--- config.mk ---
export PLATFORM = asap7
export DESIGN_NAME = ram_line_bridge
export DESIGN_NICKNAME = d
export VERILOG_FILES = /design/src/rtl/cache_pkg.sv /design/src/rtl/ram_line_watchdog.sv /design/src/rtl/ram_line_bridge.sv
export SDC_FILE = /design/constraint.sdc
export NUM_CORES = 1
export LEC_CHECK = 0
export BUFFER_PORTS_ARGS = -buffer_cell BUFx2_ASAP7_75t_R
export CELL_PAD_IN_SITES_DETAIL_PLACEMENT = 1
export CELL_PAD_IN_SITES_GLOBAL_PLACEMENT = 2
export CORE_ASPECT_RATIO = 0.9
export CORE_UTILIZATION = 39
export CORNER = TC
export DETAILED_ROUTE_END_ITERATION = 16
export GPL_ROUTABILITY_DRIVEN = 0
export PLACE_DENSITY_LB_ADDON = 0.1
export REMOVE_ABC_BUFFERS = 1
export SYNTH_ARGS = -nofsm -noshare
export SYNTH_HDL_FRONTEND = slang
export SYNTH_SLANG_ARGS = --single-unit
--- constraint.sdc ---
# times in ps, capacitances in fF
create_clock -name ram_clk -period 960 [get_ports ram_clk]
set_input_delay 96 -clock ram_clk [delete_from_list [all_inputs] [get_ports ram_clk]]
set_output_delay 96 -clock ram_clk [all_outputs]
set_load 5 [all_outputs]
--- src/rtl/cache_pkg.sv ---
// Shared constants, state encoding and beat helper for the cache-to-RAM line bridge.
package cache_pkg;

  localparam int ADDR_SIZE       = 13;
  localparam int RAM_WORD_SIZE   = 16;
  localparam int CACHE_STR_WIDTH = 64;
  localparam int LINE_WIDTH      = CACHE_STR_WIDTH;
  localparam int BEATS           = LINE_WIDTH / RAM_WORD_SIZE;
  localparam int BEAT_W          = $clog2(BEATS);

  typedef enum logic [2:0] {
    IDLE    = 3'd0,
    RD_CMD  = 3'd1,
    RD_DATA = 3'd2,
    WR_DATA = 3'd3,
    WR_ACK  = 3'd4,
    DONE    = 3'd5
  } bridge_state_t;

  // Beat 0 is the least significant word of the line.
  function automatic logic [RAM_WORD_SIZE-1:0] line_beat(
    input logic [LINE_WIDTH-1:0] line,
    input logic [BEAT_W-1:0]     idx
  );
    return line[int'(idx)*RAM_WORD_SIZE +: RAM_WORD_SIZE];
  endfunction

endpackage

--- src/rtl/ram_line_watchdog.sv ---
// Counts consecutive cycles without a RAM acknowledge while enabled; expired is
// raised on the edge at which the count would reach TIMEOUT.
module ram_line_watchdog #(
  parameter int TIMEOUT = 255
) (
  input  logic clk,
  input  logic rst,
  input  logic enable,
  input  logic clear,
  output logic expired
);

  localparam int CW = $clog2(TIMEOUT + 1);

  logic [CW-1:0] count;

  always_ff @(posedge clk or posedge rst) begin
    if (rst) begin
      count <= '0;
    end else if (!enable || clear) begin
      count <= '0;
    end else begin
      count <= count + 1'b1;
    end
  end

  // Combinational so the FSM leaves on the same edge the count hits TIMEOUT.
  assign expired = enable && !clear && (count == CW'(TIMEOUT - 1));

endmodule

--- src/rtl/ram_line_bridge.sv ---
// Turns one whole-line cache request into a multi-beat 16-bit RAM transaction,
// assembles read beats into a line, and aborts via watchdog on a silent RAM.
module ram_line_bridge
  import cache_pkg::*;
#(
  parameter int TIMEOUT = 255
) (
  input  logic                     ram_clk,
  input  logic                     ram_rst,
  input  logic                     line_req,
  input  logic                     line_rnw,
  input  logic [ADDR_SIZE-1:0]     line_addr,
  input  logic [LINE_WIDTH-1:0]    line_wdata,
  output logic                     line_ready,
  output logic                     line_done,
  output logic                     line_err,
  output logic [LINE_WIDTH-1:0]    line_rdata,
  output logic [ADDR_SIZE-1:0]     ram_addr,
  output logic [RAM_WORD_SIZE-1:0] ram_wdata,
  output logic                     ram_avalid,
  output logic                     ram_rnw,
  input  logic [RAM_WORD_SIZE-1:0] ram_rdata,
  input  logic                     ram_rack,
  output bridge_state_t            dbg_state
);

  // Handshake: a request is taken on any edge where line_req=1 and line_ready=1;
  // the cache must drop line_req on line_done or it will be accepted again.
  // On the RAM side ram_avalid is presented without backpressure and ram_rack
  // is only meaningful in RD_DATA (one beat per ack) and WR_ACK (one ack).

  bridge_state_t             state, state_nxt;
  logic [BEAT_W-1:0]         beat;
  logic [LINE_WIDTH-1:0]     wdata_q;
  logic [RAM_WORD_SIZE-1:0]  wdata_nxt;
  logic                      accept;
  logic                      last_beat;
  logic                      wd_enable;
  logic                      wd_expired;

  assign accept    = (state == IDLE) && line_req;
  assign last_beat = (beat == BEAT_W'(BEATS - 1));
  assign wd_enable = (state == RD_DATA) || (state == WR_ACK);
  assign dbg_state = state;

  ram_line_watchdog #(
    .TIMEOUT (TIMEOUT)
  ) u_watchdog (
    .clk     (ram_clk),
    .rst     (ram_rst),
    .enable  (wd_enable),
    .clear   (ram_rack),
    .expired (wd_expired)
  );

  always_ff @(posedge ram_clk or posedge ram_rst) begin
    if (ram_rst) begin
      state <= IDLE;
    end else begin
      state <= state_nxt;
    end
  end

  always_comb begin
    state_nxt = state;
    case (state)
      IDLE:    if (line_req) state_nxt = line_rnw ? RD_CMD : WR_DATA;
      RD_CMD:  state_nxt = RD_DATA;
      RD_DATA: if ((ram_rack && last_beat) || wd_expired) state_nxt = DONE;
      WR_DATA: if (last_beat) state_nxt = WR_ACK;
      WR_ACK:  if (ram_rack || wd_expired) state_nxt = DONE;
      DONE:    state_nxt = IDLE;
      default: state_nxt = IDLE;
    endcase
  end

  // Word to present in the next WR_DATA cycle.
  always_comb begin
    wdata_nxt = '0;
    if (accept) begin
      wdata_nxt = line_beat(line_wdata, '0);
    end else if (state == WR_DATA && !last_beat) begin
      wdata_nxt = line_beat(wdata_q, BEAT_W'(beat + 1'b1));
    end
  end

  // Outputs are registered from the next state so they line up with it.
  always_ff @(posedge ram_clk or posedge ram_rst) begin
    if (ram_rst) begin
      line_ready <= 1'b1;
      line_done  <= 1'b0;
      line_err   <= 1'b0;
      line_rdata <= '0;
      ram_addr   <= '0;
      ram_wdata  <= '0;
      ram_avalid <= 1'b0;
      ram_rnw    <= 1'b0;
      wdata_q    <= '0;
      beat       <= '0;
    end else begin
      line_ready <= (state_nxt == IDLE);
      line_done  <= (state_nxt == DONE);
      line_err   <= (state_nxt == DONE) && wd_expired;
      ram_avalid <= (state_nxt == RD_CMD) || (state_nxt == WR_DATA);
      ram_rnw    <= (state_nxt == RD_CMD);
      ram_wdata  <= (state_nxt == WR_DATA) ? wdata_nxt : '0;

      if (accept) begin
        ram_addr   <= line_addr;
        wdata_q    <= line_wdata;
        line_rdata <= '0;
        beat       <= '0;
      end else if (state == RD_DATA && ram_rack) begin
        line_rdata[int'(beat)*RAM_WORD_SIZE +: RAM_WORD_SIZE] <= ram_rdata;
        beat <= beat + 1'b1;
      end else if (state == WR_DATA) begin
        beat <= beat + 1'b1;
      end
    end
  end

endmodule

==> results.py <==
metrics = {
    "floorplan": {
        "start_util": 0.393,
        "design.die.area_um2": 357,
        "die_h_um": 18.0,
        "core_um2": 283,
        "ios": 199,
        "num_rows": 59,
        "die_w_um": 19.8,
    },
    "synthesis": {
        "synth_area_um2": 111,
        "synth_compound_area_frac": 0.182,
        "synth_top_area_cell": "DFFASRHQNx1",
        "yosys.area_share.simple": 0.177,
        "synth-adder-area-share": 0,
        "yosysUniqueCellTypes": 32,
        "syn_inst": 760,
        "syn_avg_cell_area_um2": 0.146,
        "netlist.area_leader.share": 0.542,
        "yosysSeqAreaShare": 0.542,
        "synth_comb_area_leader": "compound AO/OA/AOI/OAI gates",
        "ys_async_sr_fraction": 1.00,
        "synth_area_leaders": "DFFASRHQNx1, OA211x2, NAND2x1",
        "yosys_warnings": 1,
        "ys_ff_latch": 159,
        "synthXorXnorAreaFrac": 0.00433,
        "synthFlopType": "DFFASRHQNx1",
    },
    "detailed_routing": {
        "ant_nets": 0,
        "routed_via_density": 6.43,
        "wl_per_cell_um": 2.00,
        "drt_iter0_drc": 169,
        "drc": 0,
        "dr.pass1.iters": 4,
        "routed_wl_um": 2450,
        "vias": 7871,
    },
    "setup_path": {
        "path_max_fanout": 69,
        "worstSetupPathType": "reg -> reg",
        "arrival_ps": 495,
        "worstSetupEndpointType": "register",
        "critPathRequiredTime_ps": 1024,
        "start_kind": "register",
        "r2r_setup_slack_ps": 529,
    },
    "power_and_ir_drop": {
        "powerDensity_nw_per_um2": 7400,
        "p_int_mw": 0.616,
        "swShare": 0.402,
        "power_switching_mw": 0.413,
        "leakage_nw": 98.2,
        "p_clk_frac": 0.171,
        "p_seq_frac": 0.336,
        "ir_drop_mv": 1.75,
        "combPwrFrac": 0.493,
    },
    "place": {
        "io_buffers": 198,
        "place_area_um2": 133,
        "place_hpwl_um": 1660,
    },
    "sta": {
        "period_needed_ps": 431,
        "tns_ps": 0,
        "worstMarginPinSlew_ps": 228,
        "slew_viol_final": 0,
        "hold_viol": 0,
        "maxSlewHeadroom": 0.289,
        "fin_skew_ps": 5.46,
        "clock.fmax_mhz": 2320,
        "finalSetupViolations": 0,
        "period_share": 0.448,
        "rsz0062_at_grt": "no",
    },
    "clocking": {
        "cts_tree": "done",
        "cts_resized": 0,
        "cts.clk_slew.worst_paths_ps": 19,
        "hold_buffers": 0,
        "clk_latency_ps": 85,
        "clock_sinks": 159,
        "cts_root_buf": "BUFx4",
        "post-cts-setup-buffer-count": 0,
        "cts_buffers": 17,
        "htreeDepth": 4,
        "clk_path_buf_depth": 2,
    },
    "global_routing": {
        "grt_first_pass_wirelength_um": 3870,
        "gr-total-overflow": 0,
        "grt_pass1_vias": 7576,
        "grt_use_total": 0.0847,
        "grt_max_degree": 128,
    },
    "final_layout": {
        "fin_nets": 1191,
        "design_area_um2": 139,
        "antennaDiodeCount": 0,
        "final_common_cell": "BUFx2",
        "drive_above_1_share": 0.431,
        "area_growth_pct": 25.1,
        "final_cell_mix": "BUFx2, DFFASRHQNx1, TIEHIx1",
    },
    "run": {
        "cap_violations": 0,
    },
    "outcome": {
        "status": "finished, final reports clean",
    },
    "hold_path": {
        "hold_class": "in -> reg",
    },
}
==> metal layers <==
layer  wire [µm]  vias to the layer above  global-route usage
M7             0                        -                   0
M6             0                        0                   0
M5           117                        0              0.0302
M4           189                      131              0.0261
M3          1130                      417               0.162
M2          1010                     4399               0.199
M1             -                     2924                   -
==> cell type report <==
cell class / count / area, µm²
Clock inverter: 13 / 2.33
Fill cell: 1993 / 144
Timing Repair Buffer: 206 / 15.5
Sequential cell: 159 / 60.3
Inverter: 145 / 6.43
Clock buffer: 19 / 3.65
Tap cell: 118 / 3.44
Multi-Input combinational cell: 405 / 40.4
Tie cell: 159 / 6.95
==> registers in the layout, indices dropped and copies added (netlist names), 2 cells and up <==
signal            count
ram_wdata            16
u_watchdog.count      8
wdata_q              48
line_rdata           64
dbg_state             3
ram_addr             13
beat                  2
==> cell families (layout without fill, tap and decap cells) <==
group / Yosys count / count (layout)
AND/OR/NAND/NOR: 214 / 214
AO/OA/AOI/OAI: 188 / 188
other: 1 / 159
flip-flops: 159 / 159
buffers and inverters: 195 / 383
XOR/XNOR: 3 / 3
==> power by group through the flow <==
stage               clock, mW  combinational [mW]  sequential (mW)
detailed placement          0               0.508            0.351
global route            0.184               0.534            0.351
CTS                     0.178               0.509            0.346
finish                  0.176               0.508            0.345
global placement            0               0.504            0.351
floorplan                   0               0.403            0.352
==> cells in the mapped netlist, types with 2 or more instances <==
cell type,number
NOR2x1,2
AND3x1,24
AOI21x1,2
BUFx2,42
AND2x4,9
XOR2x2,2
OA21x2,80
AND2x2,12
OR3x1,6
INVx1,143
NAND2x1,101
OR2x2,49
OR4x1,6
DFFASRHQNx1,159
AND4x1,2
OAI21x1,4
AO21x1,19
BUFx3,4
OA211x2,81
==> through the flow <==
stage                util  total power [mW]  hold WS [ps]  instances  setup slack (ps)
global placement    0.468             0.854          71.4       1191               545
detailed placement  0.468             0.858          71.5       1191               541
floorplan               -             0.755          69.7        868               259
global route        0.491              1.07          26.5       1224               515
CTS                 0.490              1.03          29.7       1223               537
finish              0.491              1.03          31.5       1224               529
==> worst paths after layout <==
check                            endpoint  depth (start not counted)      startpoint
max                           wdata_q[48]                          5    dbg_state[2]
min                           wdata_q[26]                          2  line_wdata[26]
max reg2reg                   wdata_q[48]                          5    dbg_state[2]
min reg2reg                   wdata_q[31]                          2     wdata_q[31]
max in group asynchronous   line_rdata[5]                          3         ram_rst
min in group asynchronous  line_rdata[23]                          2         ram_rst
==> worst max-delay path, cell delays in order (launching register included) <==
cell and delay (ps):
DFFASRHQNx1 94, NAND2x1 84, BUFx6f 50, BUFx24 46, OR2x2 43, OA21x2 22
Note: power is estimated with default switching activity, not from simulation.
